[src/rtl/kbd_pkg.sv]
// kbd_pkg: shared scancode constants, discard list, prefix FSM states and event record
package kbd_pkg;
  localparam logic [7:0] KBD_E0 = 8'hE0;
  localparam logic [7:0] KBD_F0 = 8'hF0;
  localparam logic [7:0] KBD_E1 = 8'hE1;
  localparam logic [7:0] KBD_DISCARD [8] = '{8'h00, 8'hAA, 8'hEE, 8'hFA, 8'hFC, 8'hFD, 8'hFE, 8'hFF};
  typedef enum logic [2:0] {S_IDLE, S_EXT, S_BRK, S_EXT_BRK, S_PAUSE} kbd_state_e;
  typedef struct packed {
    logic       ext;
    logic       brk;
    logic [7:0] code;
  } kbd_event_t;
  function automatic logic is_discard(logic [7:0] b);
    logic r;
    r = 1'b0;
    for (int i = 0; i < 8; i++) r = r | (b == KBD_DISCARD[i]);
    return r;
  endfunction
endpackage

[src/rtl/kbd_evfifo.sv]
// kbd_evfifo: DEPTH-entry event FIFO; head presented on o_dout, zero while empty
// ports: clk, rst (sync, active high), i_push/i_din write, i_pop read, o_dout head, o_full, o_empty
module kbd_evfifo import kbd_pkg::*; #(
  parameter int DEPTH = 4
) (
  input  logic       clk,
  input  logic       rst,
  input  logic       i_push,
  input  logic       i_pop,
  input  kbd_event_t i_din,
  output kbd_event_t o_dout,
  output logic       o_full,
  output logic       o_empty
);
  localparam int AW = $clog2(DEPTH);
  kbd_event_t    r_mem [DEPTH];
  logic [AW-1:0] r_wr, r_rd;
  logic [AW:0]   r_cnt;
  logic          w_wr, w_rd;
  assign o_full  = r_cnt == (AW+1)'(DEPTH);
  assign o_empty = r_cnt == '0;
  // a pop frees the slot in the same cycle, so push into a full FIFO is fine then
  assign w_wr   = i_push && (!o_full || i_pop);
  assign w_rd   = i_pop && !o_empty;
  assign o_dout = o_empty ? '0 : r_mem[r_rd];
  always_ff @(posedge clk) begin
    if (rst) begin
      r_wr  <= '0;
      r_rd  <= '0;
      r_cnt <= '0;
    end else begin
      if (w_wr) r_wr <= r_wr + 1'b1;
      if (w_rd) r_rd <= r_rd + 1'b1;
      r_cnt <= r_cnt + (AW+1)'(w_wr) - (AW+1)'(w_rd);
    end
  end
  always_ff @(posedge clk)
    if (w_wr) r_mem[r_wr] <= i_din;
endmodule

[src/rtl/kbd_decode.sv]
// kbd_decode: PS/2 scancode prefix decoder producing {code, ext, brk} key events
// ports: clk, rst (sync, active high), kd/kv byte input, ev_code/ev_ext/ev_brk/ev_valid/ev_ready
//        event handshake, ovf sticky drop flag
// KBD_DECODE_FIFO_EN defined: FIFO_DEPTH-entry event FIFO; undefined: single event register
module kbd_decode import kbd_pkg::*; #(
  parameter int FIFO_DEPTH = 4
) (
  input  logic       clk,
  input  logic       rst,
  input  logic [7:0] kd,
  input  logic       kv,
  output logic [7:0] ev_code,
  output logic       ev_ext,
  output logic       ev_brk,
  output logic       ev_valid,
  input  logic       ev_ready,
  output logic       ovf
);
  if (FIFO_DEPTH < 2 || FIFO_DEPTH > 16) begin : g_bad_depth
    $error("kbd_decode: FIFO_DEPTH must be 2..16");
  end
  kbd_state_e r_state, w_next;
  logic [2:0] r_skip;
  logic       w_emit, w_pfx, w_push, w_pop, w_full;
  kbd_event_t w_ev, w_head;
  assign w_pfx = kd == KBD_E0 || kd == KBD_F0;
  always_ff @(posedge clk) begin
    if (rst) begin
      r_state <= S_IDLE;
      r_skip  <= '0;
    end else if (kv) begin
      r_state <= w_next;
      r_skip  <= (r_state == S_IDLE && kd == KBD_E1) ? 3'd7 : r_state == S_PAUSE ? r_skip - 3'd1 : r_skip;
    end
  end
  always_comb begin
    w_next = S_IDLE;
    case (r_state)
      S_IDLE:  w_next = kd == KBD_E0 ? S_EXT : kd == KBD_F0 ? S_BRK : kd == KBD_E1 ? S_PAUSE : S_IDLE;
      S_EXT:   w_next = kd == KBD_F0 ? S_EXT_BRK : kd == KBD_E0 ? S_EXT : S_IDLE;
      S_PAUSE: w_next = r_skip == 3'd1 ? S_IDLE : S_PAUSE;
      default: w_next = S_IDLE;
    endcase
  end
  // the pause sequence collapses into a single E1 event on its last byte
  always_comb begin
    w_emit      = kv && (r_state == S_IDLE  ? !w_pfx && kd != KBD_E1 && !is_discard(kd) :
                         r_state == S_PAUSE ? r_skip == 3'd1 : !w_pfx);
    w_ev.ext    = r_state == S_EXT || r_state == S_EXT_BRK;
    w_ev.brk    = r_state == S_BRK || r_state == S_EXT_BRK;
    w_ev.code   = r_state == S_PAUSE ? KBD_E1 : kd;
  end
  assign w_pop  = ev_valid && ev_ready;
  assign w_push = w_emit && (!w_full || w_pop);
`ifdef KBD_DECODE_FIFO_EN
  logic w_empty;
  kbd_evfifo #(.DEPTH(FIFO_DEPTH)) u_fifo (
    .clk    (clk),
    .rst    (rst),
    .i_push (w_push),
    .i_pop  (w_pop),
    .i_din  (w_ev),
    .o_dout (w_head),
    .o_full (w_full),
    .o_empty(w_empty)
  );
  assign ev_valid = !w_empty;
`else
  kbd_event_t r_ev;
  logic       r_valid;
  always_ff @(posedge clk) begin
    if (rst) begin
      r_valid <= 1'b0;
      r_ev    <= '0;
    end else if (w_push) begin
      r_valid <= 1'b1;
      r_ev    <= w_ev;
    end else if (w_pop) begin
      r_valid <= 1'b0;
    end
  end
  assign w_full   = r_valid;
  assign w_head   = r_ev;
  assign ev_valid = r_valid;
`endif
  assign {ev_ext, ev_brk, ev_code} = w_head;
  always_ff @(posedge clk) begin
    if (rst) ovf <= 1'b0;
    else if (w_emit && w_full && !w_pop) ovf <= 1'b1;
  end
endmodule

[config.mk]
export PLATFORM = ihp-sg13g2
export DESIGN_NAME = kbd_decode
export DESIGN_NICKNAME = d
export VERILOG_FILES = /design/src/rtl/kbd_pkg.sv /design/src/rtl/kbd_evfifo.sv /design/src/rtl/kbd_decode.sv
export SDC_FILE = /design/constraint.sdc
export NUM_CORES = 1
export LEC_CHECK = 0
export BUFFER_PORTS_ARGS = -buffer_cell sg13g2_buf_2
export CELL_PAD_IN_SITES_DETAIL_PLACEMENT = 2
export CELL_PAD_IN_SITES_GLOBAL_PLACEMENT = 2
export CORE_MARGIN = 24
export CORE_UTILIZATION = 29
export CTS_BUF_LIST = sg13g2_buf_16
export DETAILED_ROUTE_END_ITERATION = 12
export PLACE_DENSITY = 0.68
export RECOVER_POWER = 100
export REMOVE_ABC_BUFFERS = 1
export SYNTH_ARGS = -nofsm -noshare
export SYNTH_HDL_FRONTEND = slang
export SYNTH_SLANG_ARGS = --single-unit
[constraint.sdc]
create_clock -name clk -period 1.2 [get_ports clk]
set_input_delay 0 -clock clk [delete_from_list [all_inputs] [get_ports clk]]
set_output_delay 0 -clock clk [all_outputs]
set_load 0.02 [all_outputs]
[ihp-sg13g2_excerpts/config.mk]
# Excerpt of ihp-sg13g2/config.mk
# A value set with ?= is a default, which the design's own settings replace.
export DONT_USE_CELLS += \
sg13g2_lgcp_1 \
sg13g2_sighold \
sg13g2_slgcp_1 \
sg13g2_dfrbp_2
export MIN_ROUTING_LAYER    ?= Metal2
export MAX_ROUTING_LAYER    ?= Metal5
[ihp-sg13g2_excerpts/tech.lef]
# Excerpt of ihp-sg13g2/lef/sg13g2_tech.lef
LAYER Metal1
  TYPE ROUTING ;
  DIRECTION HORIZONTAL ;
  PITCH 0.42 ;
  WIDTH 0.16 ;
END Metal1
LAYER Metal2
  TYPE ROUTING ;
  DIRECTION VERTICAL ;
  PITCH 0.48 ;
  WIDTH 0.20 ;
END Metal2
LAYER Metal3
  TYPE ROUTING ;
  DIRECTION HORIZONTAL ;
  PITCH 0.42 ;
  WIDTH 0.20 ;
END Metal3
LAYER Metal4
  TYPE ROUTING ;
  DIRECTION VERTICAL ;
  PITCH 0.48 ;
  WIDTH 0.20 ;
END Metal4
LAYER Metal5
  TYPE ROUTING ;
  DIRECTION HORIZONTAL ;
  PITCH 0.42 ;
  WIDTH 0.20 ;
END Metal5
# Excerpt of ihp-sg13g2/lef/sg13g2_stdcell.lef
SITE CoreSite
  CLASS CORE ;
  SIZE 0.48 BY 3.78 ;
END CoreSite
[ihp-sg13g2_excerpts/setRC.tcl]
# Excerpt of ihp-sg13g2/setRC.tcl
# Resistance in kohm and capacitance in pF, per um of wire. Final timing uses extracted values instead.
set_layer_rc -layer Metal2 -resistance 2.53519E-03 -capacitance 1.69121E-04
set_layer_rc -layer Metal3 -resistance 1.54329E-03 -capacitance 1.82832E-04
set_layer_rc -layer Metal4 -resistance 6.31424E-04 -capacitance 1.66454E-04
set_layer_rc -layer Metal5 -resistance 6.84051E-04 -capacitance 8.57431E-05
set_wire_rc -signal -resistance 2.07259E-03 -capacitance 1.73072E-04
set_wire_rc -clock -resistance 2.48603E-03 -capacitance 1.44812E-04
[ihp-sg13g2_excerpts/cells.lib]
/* Excerpt of the cell library that the flow read, with its values unchanged. Cells: for some kinds
   of gate, the type with the most instances after synthesis of run 1. Some cells of the worst setup
   path after synthesis of run 1 are included. Delay tables are given for some arcs of that path,
   cut to the rows and columns near its slews and loads. Of an arc's conditions, only those that set
   its delay on the path are kept. Further tables are examples, with their first few index points
   only. Everything else is left out. */
/* ihp-sg13g2/lib/sg13g2_stdcell_typ_1p20V_25C.lib */
library (sg13g2_stdcell_typ_1p20V_25C) {
  delay_model : table_lookup;
  capacitive_load_unit (1,pf);
  leakage_power_unit : "1pW";
  time_unit : "1ns";
  voltage_unit : "1V";
  nom_temperature : 25;
  nom_voltage : 1.2;
  operating_conditions (sg13g2_stdcell_typ_1p20V_25C) {
    process : 1;
    temperature : 25;
    voltage : 1.2;
  }
  lu_table_template (TIMING_DELAY_7x7ds1) {
    variable_1 : input_net_transition;
    variable_2 : total_output_net_capacitance;
  }
  power_lut_template (passive_POWER_7x1ds1) {
    variable_1 : input_transition_time;
  }
  cell (sg13g2_dfrbpq_1) {
    area : 48.9888;
    cell_leakage_power : 510.516;
    pin (Q) {
      direction : "output";
      function : "IQ";
      max_capacitance : 0.3;
      timing () {
        related_pin : "CLK";
        timing_sense : non_unate;
        timing_type : rising_edge;
        cell_rise (TIMING_DELAY_7x7ds1) {
          index_1 ("0.0186, 0.0966");
          index_2 ("0.001, 0.0234");
          values ( \
            "0.156312, 0.221556", \
            "0.193883, 0.259702" \
          );
        }
      }
    }
    pin (CLK) {
      direction : "input";
      capacitance : 0.00276968;
      internal_power () {
        rise_power (passive_POWER_7x1ds1) {
          index_1 ("0.0186, 0.0966");
          values ( \
            "0.0110468, 0.0106605" \
          );
        }
      }
    }
    pin (D) {
      direction : "input";
      capacitance : 0.00141962;
    }
    pin (RESET_B) {
      direction : "input";
      capacitance : 0.00508666;
    }
    ff (IQ,IQN) {
      clear : "RESET_B'";
      clocked_on : "CLK";
      next_state : "D";
    }
  }
  cell (sg13g2_inv_1) {
    area : 5.4432;
    cell_leakage_power : 63.0032;
    pin (Y) {
      direction : "output";
      function : "!(A)";
      max_capacitance : 0.3;
    }
    pin (A) {
      direction : "input";
      capacitance : 0.00286745;
    }
  }
  cell (sg13g2_mux2_1) {
    area : 18.144;
    pin (X) {
      direction : "output";
      function : "(!S*A0)+(S*A1)";
      max_capacitance : 0.3;
      timing () {
        related_pin : "S";
        timing_sense : negative_unate;
        timing_type : combinational;
        when : "(A0 * !A1)";
        cell_fall (TIMING_DELAY_7x7ds1) {
          index_1 ("0.174, 0.3294");
          index_2 ("0.001, 0.0234");
          values ( \
            "0.193266, 0.259153", \
            "0.223782, 0.289763" \
          );
        }
      }
    }
    pin (A0) {
      direction : "input";
      capacitance : 0.00278055;
    }
    pin (A1) {
      direction : "input";
      capacitance : 0.00288461;
    }
    pin (S) {
      direction : "input";
      capacitance : 0.00505031;
    }
  }
  cell (sg13g2_nand2_1) {
    area : 7.2576;
    pin (Y) {
      direction : "output";
      function : "!(A*B)";
      max_capacitance : 0.3;
      timing () {
        related_pin : "B";
        timing_sense : negative_unate;
        timing_type : combinational;
        cell_rise (TIMING_DELAY_7x7ds1) {
          index_1 ("0.0186, 0.0966, 0.174");
          index_2 ("0.0234, 0.039");
          values ( \
            "0.090237, 0.133536", \
            "0.133473, 0.178013", \
            "0.1681, 0.217453" \
          );
        }
      }
    }
    pin (A) {
      direction : "input";
      capacitance : 0.00288593;
    }
    pin (B) {
      direction : "input";
      capacitance : 0.00297812;
    }
  }
  cell (sg13g2_nor2_1) {
    area : 7.2576;
    cell_leakage_power : 82.9235;
    pin (Y) {
      direction : "output";
      function : "!(A+B)";
      max_capacitance : 0.3;
      timing () {
        related_pin : "B";
        timing_sense : negative_unate;
        timing_type : combinational;
        cell_fall (TIMING_DELAY_7x7ds1) {
          index_1 ("0.0186, 0.0966");
          index_2 ("0.001, 0.0234");
          values ( \
            "0.0219387, 0.0737406", \
            "0.0431965, 0.119781" \
          );
        }
      }
    }
    pin (A) {
      direction : "input";
      capacitance : 0.00304068;
    }
    pin (B) {
      direction : "input";
      capacitance : 0.00291906;
    }
  }
  cell (sg13g2_nor4_2) {
    area : 21.7728;
    pin (Y) {
      direction : "output";
      function : "!(A+B+C+D)";
      max_capacitance : 0.6;
      timing () {
        related_pin : "A";
        timing_sense : negative_unate;
        timing_type : combinational;
        cell_rise (TIMING_DELAY_7x7ds1) {
          index_1 ("0.0966, 0.174");
          index_2 ("0.001, 0.0468");
          values ( \
            "0.13666, 0.41212", \
            "0.153314, 0.431654" \
          );
        }
      }
    }
    pin (A) {
      direction : "input";
      capacitance : 0.00575888;
    }
    pin (B) {
      direction : "input";
      capacitance : 0.00571716;
    }
    pin (C) {
      direction : "input";
      capacitance : 0.00567206;
    }
    pin (D) {
      direction : "input";
      capacitance : 0.00553397;
    }
  }
  cell (sg13g2_o21ai_1) {
    area : 9.072;
    cell_leakage_power : 126.64;
    pin (Y) {
      direction : "output";
      function : "!((A1+A2)*B1)";
      max_capacitance : 0.3;
      timing () {
        related_pin : "A1";
        timing_sense : negative_unate;
        timing_type : combinational;
        cell_fall (TIMING_DELAY_7x7ds1) {
          index_1 ("0.0966, 0.174, 0.3294");
          index_2 ("0.001, 0.0234, 0.039");
          values ( \
            "0.0732122, 0.176555, 0.241735", \
            "0.089886, 0.206298, 0.274053", \
            "0.11147, 0.254549, 0.329951" \
          );
        }
      }
    }
    pin (A1) {
      direction : "input";
      capacitance : 0.00337155;
    }
    pin (A2) {
      direction : "input";
      capacitance : 0.0033406;
    }
    pin (B1) {
      direction : "input";
      capacitance : 0.00320963;
    }
  }
}
### Use of the excerpt's cells after synthesis of run 1

Instances and area:

| cell | count | area (um2) |
|---|---|---|
| dfrbpq_1 | 18 | 881.8 |
| inv_1 | 17 | 92.5 |
| nor2_1 | 10 | 72.6 |
| o21ai_1 | 9 | 81.6 |
| mux2_1 | 6 | 108.9 |
| nand2_1 | 4 | 29.0 |
| nor4_2 | 2 | 43.5 |
| other types (18) | 51 | 542.5 |
| total | 117 | 1852.5 |

### Cell delays on the worst setup path before layout of run 1

OpenSTA, ideal clock, no wires.

| launch | value |
|---|---|
| kind | reg2reg |
| launch clock arrival | 0.0000 ns |

Arc by arc:

| cell | timing arc | edge in and out | slew at the input (ns) | fanout | load (pF) | arc delay (ns) |
|---|---|---|---|---|---|---|
| dfrbpq_1 | CLK to Q | rise to rise | 0.0000 | 4 | 0.0110 | 0.1766 |
| nor2_1 | B to Y | rise to fall | 0.0558 | 3 | 0.0084 | 0.0529 |
| nand2_1 | B to Y | fall to rise | 0.0412 | 8 | 0.0237 | 0.1036 |
| o21ai_1 | A1 to Y | rise to fall | 0.1104 | 4 | 0.0140 | 0.1378 |
| nor4_2 | A to Y | fall to rise | 0.1088 | 6 | 0.0306 | 0.3175 |
| mux2_1 | S to X | rise to fall | 0.3164 | 1 | 0.0014 | 0.2225 |

| at the end point | value |
|---|---|
| data arrival time | 1.0108 ns |
| data required time | 1.0782 ns |
| path slack | 0.0674 ns |

==> flow_summary.toml, run 1 <==
[logic_synthesis]
ys_warn_count = 1
synth_area_leader_cell = "dfrbpq_1"
synth_comb_area_leader = "simple AND/OR/NAND/NOR gates"
ys_types = 25
syn_avg_cell_area_um2 = 15.8
synth_top_area_share_pct = 47.6
synth_cells = 117
synth_flop_cell = "dfrbpq_1"
yosys-mux-area-fraction_pct = 5.88
synth-seq-cells = 18
synthXorXnorAreaFrac_pct = 0
ys_top_cells_by_area = "dfrbpq_1 48%, a221oi_1 6.3%, mux2_1 5.9%, inv_1 5.0%, o21ai_1 4.4%"
ys_seq_area_share_pct = 47.6
yosys.area_share.simple_pct = 26.5
synth-compound-area-share_pct = 13.4
syn_area_um2 = 1850

[die]
start_util_pct = 30.8
die-width_um = 128
die-area_um2 = 16400
taps = 0
fp.coreArea_um2 = 6020
io-pin-count = 24
die_h_um = 128
rows = 20

[timing]
relSlewSlack_pct = 92.3
drv_fanout = 0
fin_crit_sh_pct = 92.6
hold_viol = 0
tightestPinTransition_ps = 193
tns_ps = 0
setup_viol = 0
holdWs_ps = 75.6
maxSlewViolCount = 0
clock_skew_ps = 2.20
period_needed_ps = 1110
rsz0062_at_grt = "false"
max_freq_ghz = 0.900

[critical_path]
crit_path_max_incr_delay_ps = 190
cp_data_required_time_ps = 1210
r2r.worst_path.cells = 7
slowest_stage = "dfrbpq_1"
path_cells = "or3_1, a21o_1, a221oi_1, buf_1, buf_1, or3_1, o21ai_1"
cp-startpoint = "r_state[1]"
cp-end-kind = "flop"
cp_max_fo = 3
critPathKind = "reg -> reg"
start_kind = "flop"
worstSetupEndpoint = "ovf"
regToRegStartpoint = "r_state[1]"
regToRegSetupSlack_ps = 90
critical_path.reg2reg.endpoint = "ovf"
cp.depth = 7
path_buf_inv = 2
arrival_ps = 1120
critPathTopFamily = "compound AO/OA/AOI/OAI gates"

[global_route]
grt-ovfl-total = 0
antenna_found_initial = 0
grt_usage_pct = 4.15
grt_start_max_net_pins = 9
grt_pass1_vias = 1093
grt_pass1_wl_um = 7340

[cts]
clock_sinks = 18
cts_tree = "done"
clkLatencyLatePin_ps = 130
cts-buffers-inserted = 5
htreeDepth = 2
holdBufCountCts = 0
cts.clk_slew.worst_paths_ps = 20
cts-root-buf = "buf_16"
cts_max_path_buffers = 2

[placement]
place_congestion = 0.485
port_buffers = 23
hpwl_um = 3950
dpl.cell_count = 165

[finish]
final_util_pct = 42.0
seq_area_um2 = 884
final_cells = 177
drive_above_1_share_pct = 15.8
multiInputGateArea_um2 = 858
n_fill_cell = 433
syn_to_final_growth_pct = 36.5
antenna_cells = 0
nNetsFinal = 189

[min_path]
hold_path_class = "in -> reg"

[detailed_routing]
vias_per_cell = 5.61
drc = 0
drtIter0Drc = 56
dr_wl_metal4_um = 60
totalWireLength_um = 4840
dr.pass1.iters = 4
ant_nets = 0
wire_per_inst_um = 27.3
dr_total_vias = 993
metal2_length_um = 2920
routed-wl-metal3_um = 1870

[power]
power.density_nw_per_um2 = 746
power_w = 0.00189
leakage_nw = 223
ir_drop_uv = 7160

[status]
outcome = "finished, final reports clean"

[flow_run]
drv_cap = 0
==> tightest hold or removal path, stage by stage <==
cell	delay, ps
buf_2	70
inv_1	40
a221oi_1	60
==> cells in the final DEF, fill, tap and decap left out <==
cell type and n:
a22oi_1 1, inv_1 18, nand2_1 4, buf_2 14, nor4_1 1, buf_16 5, nor3_2 4, and3_1 2
nand2b_1 1, nor2_1 10, a21oi_1 3, buf_8 1, o21ai_1 9, a221oi_1 8, or4_1 1, buf_1 24
nand4_1 1, or4_2 1, a21o_1 1, tiehi 18, and2_1 6, nor4_2 1, mux2_1 6, or3_1 2
nand3_1 3, nor3_1 5, dfrbpq_1 17, inv_2 1, dfrbpq_2 1, nor2b_1 8
==> what timing repair did <==
| action | in CTS | in global routing |
|---|---|---|
| setup buffers | 2 | 3 |
| pin swaps | 3 | 3 |
| gates resized for setup | 0 | 6 |
| endpoints found under the setup margin | 10 | 11 |
| hold endpoints to repair | 0 | 0 |
==> registers in the layout (all words and copies together) (netlist names) <==
| register | count |
|---|---|
| ev_code | 8 |
| r_skip | 3 |
| r_state | 3 |
| ev_brk | 1 |
| ev_ext | 1 |
| ev_valid | 1 |
| ovf | 1 |
==> worst min path at each step <==
stage | from | endpoint | slack (ps) | cells past startpoint
detailed placement | kd[6] | ev_code[6] | 210 | 3
finish | kd[6] | ev_code[6] | 80 | 3
global placement | kd[6] | ev_code[6] | 210 | 3
CTS | kd[6] | ev_code[6] | 70 | 3
floorplan | rst | ev_valid | 50 | 1
global route | kd[6] | ev_code[6] | 70 | 3
==> cell type report <==
class,instances,share of cell area [%]
multi-input cells,78,33.9
clock inverters,2,0.430
clock buffers,5,8.97
flip-flops and latches,18,34.9
inverters,17,3.73
tie cells,18,5.17
repair buffers,39,12.8
==> cells by family after synthesis <==
logic type	count (synthesis)
and+or+nand+nor	50
AOI/OAI and AO/OA	22
buffers and inverters	20
DFF	18
muxes	6
other	1
==> cells in the mapped netlist (2+ instances only) <==
master / number
dfrbpq_1: 18
inv_1: 17
nor2_1: 10
o21ai_1: 9
a221oi_1: 8
nor2b_1: 8
nor3_1: 8
mux2_1: 6
and2_1: 5
nand2_1: 4
a21oi_1: 3
buf_1: 3
nand3_1: 3
and3_1: 2
nor4_2: 2
or3_1: 2
==> report_power, final <==
part	internal (W)	switching (W)	total (W)
sequential	0.000858	0.0000130	0.000871
clock	0.000611	0.000226	0.000837
combinational	0.0000758	0.000104	0.000180
total	0.00155	0.000343	0.00189
==> per-layer routing <==
metal,GRT usage [%],part of all wire (%)
Metal3,5.84,39
Metal5,0,0
Metal2,11.4,60
Metal4,0.0864,1.2
==> stage by stage <==
step	setup WS [ps]	cell area [um2]
2_1_floorplan	68.0	1950
3_3_place_gp	-65.7	2250
3_5_place_dp	-125	2250
4_1_cts	10.4	2520
5_1_grt	8.11	2530
6_report	89.2	2530
(Power assumes the default switching activity.)
==> run 2: changes to the inputs <==
ABC_AREA = 1   (was default)
PLACE_DENSITY = 0.7   (was 0.68)
==> flow_summary.toml, run 2 <==
[finish]
nNetsFinal = 219
seq_area_um2 = 889
multiInputGateArea_um2 = 1020
layout_common_cells = "30 x buf_1, 28 x nand2_1, 18 x tiehi"
antenna_cells = 0
n_fill_cell = 438
final_util_pct = 44.5
largest_register_ffs = 8
final_common_cell = "buf_1"
drive_above_1_share_pct = 23.7
syn_to_final_growth_pct = 41.3

[placement]
place_congestion = 0.469
hpwl_um = 3700
port_buffers = 23

[timing]
relSlewSlack_pct = 94.1
clock_skew_ps = 2.09
tightestPinTransition_ps = 147
drv_fanout = 0
rsz0062_at_grt = "true"
fin_crit_sh_pct = 98.8
max_freq_ghz = 0.844
hold_viol = 0
maxSlewViolCount = 0
period_needed_ps = 1190
setup_viol = 0

[power]
leakage_nw = 220
ir_drop_uv = 2910
power_w = 0.00188
power.density_nw_per_um2 = 690

[global_route]
grt_start_max_net_pins = 9
grt_pass1_wl_um = 7320
grt_pass1_vias = 1163
grt_usage_pct = 4.07
antenna_found_initial = 0
grt-ovfl-total = 0

[status]
outcome = "finished, final reports clean"

[die]
die-width_um = 130
die-area_um2 = 16800
rows = 20
die_h_um = 130
io-pin-count = 24
fp.coreArea_um2 = 6130
taps = 0
start_util_pct = 31.5

[logic_synthesis]
synth_flop_cell = "dfrbpq_1"
synth.most_common_cell = "nand2_1"
syn_avg_cell_area_um2 = 13.6
ys_types = 24
synth_cells = 142
synth_top_area_share_pct = 45.7
syn_area_um2 = 1930
synth-seq-cells = 18
ys_seq_area_share_pct = 45.7
synth_area_leader_cell = "dfrbpq_1"
ys_warn_count = 1
ys_top_cells_by_area = "dfrbpq_1 46%, nand2_1 13%, nor2_1 8.3%, nand4_1 5.6%, nor2b_1 5.6%"
synth_common_cells = "34 x nand2_1, 22 x nor2_1, 18 x dfrbpq_1"

[detailed_routing]
dr_total_vias = 1060
dr.pass1.iters = 4
wire_per_inst_um = 23.0
ant_nets = 0
totalWireLength_um = 4770
vias_per_cell = 5.12
drtIter0Drc = 37
drc = 0

[cts]
holdBufCountCts = 0
clock_sinks = 18
htreeDepth = 2
cts-root-buf = "buf_16"
cts_tree = "done"
clkLatencyLatePin_ps = 130
cts-buffers-inserted = 5
cts.clk_slew.worst_paths_ps = 20
cts_max_path_buffers = 2

[critical_path]
arrival_ps = 1200
regToRegSetupSlack_ps = 10
cp_max_fo = 8
critPathKind = "reg -> reg"
path_cells = "inv_4, nor3_2, nor2_2, nand2_1, nand2_1, nor2_2, nand3_1, buf_4, nor2b_2, nor2_1"
start_kind = "flop"
cp_data_required_time_ps = 1210
slowest_stage = "dfrbpq_2"
cp-end-kind = "flop"
crit_path_max_incr_delay_ps = 210

[flow_run]
drv_cap = 0

[min_path]
hold_path_class = "in -> reg"
## run 2: changes by cell type in the layout (fill, tap and decap cells not counted), sizes merged, moves of 6 or more
cell / before / now
a221oi: 8 / 0
buf: 44 / 50
inv: 19 / 12
mux2: 6 / 0
nand2: 4 / 35
nand4: 1 / 10
nor2: 10 / 23
nor3: 9 / 2
o21ai: 9 / 2
## run 2: timing repair
item                                    4_1_cts  5_1_grt
setup buffers                                 0       11
endpoints found under the setup margin       11       13
gates resized for setup                       3       27
pin swaps                                     0       14
## run 2: cell type report
| type | count | share of cell area (%) |
|---|---|---|
| Clock inverter | 2 | 0.399 |
| Clock buffer | 5 | 8.32 |
| Inverter | 10 | 2.26 |
| Multi-Input combinational cell | 109 | 37.4 |
| Sequential cell | 18 | 32.6 |
| Tie cell | 18 | 4.79 |
| Timing Repair Buffer | 45 | 14.2 |
## run 2: metal layers
| layer | GRT usage [%] | routed length, um | vias to the layer above |
|---|---|---|---|
| Metal2 | 10.5 | 2780 | 472 |
| Metal3 | 6.26 | 1980 | 0 |
| Metal1 | - | - | 588 |
| Metal5 | 0 | 0 | - |
| Metal4 | 0 | 0 | 0 |
## run 2: worst max-delay path, delay by kind of cell (launching register included)
family,cells,cell delay [ps]
AND/OR/NAND/NOR,8,680
flip-flops,1,210
buffers and inverters,2,170
## run 2: cell families after synthesis
logic type,after synthesis,share of synthesized area [%]
other cells,1,0.376
compound gates,15,7.89
flops,18,45.7
simple gates,92,39.5
buf+inv,14,5.08
xor+xnor,2,1.50
## run 2: where the power goes
part	switching, W	internal (W)
logic	0.000105	0.0000796
registers	0.0000133	0.000857
clock network	0.000216	0.000611
## run 2: worst paths after layout
kind,endpoint,from,cells past startpoint
worst max-delay path,ev_code[5],r_state[2],10
worst min-delay path,r_skip[2],rst,2
worst max register to register,ev_code[5],r_state[2],10
worst min register to register,ev_code[6],ev_code[6],2
## run 2: per-stage QoR
step	std cells	hold WS, ps	TNS [ps]	cell area, um2	worst slack [ps]
6_report	207	56.8	0	2730	14.6
5_1_grt	207	60.4	-618	2730	-85.2
4_1_cts	196	48.9	0	2570	0.342
3_5_place_dp	189	196	-219	2320	-49.1
3_3_place_gp	189	193	0	2320	29.5
2_1_floorplan	155	52.7	-321	2020	-33.4
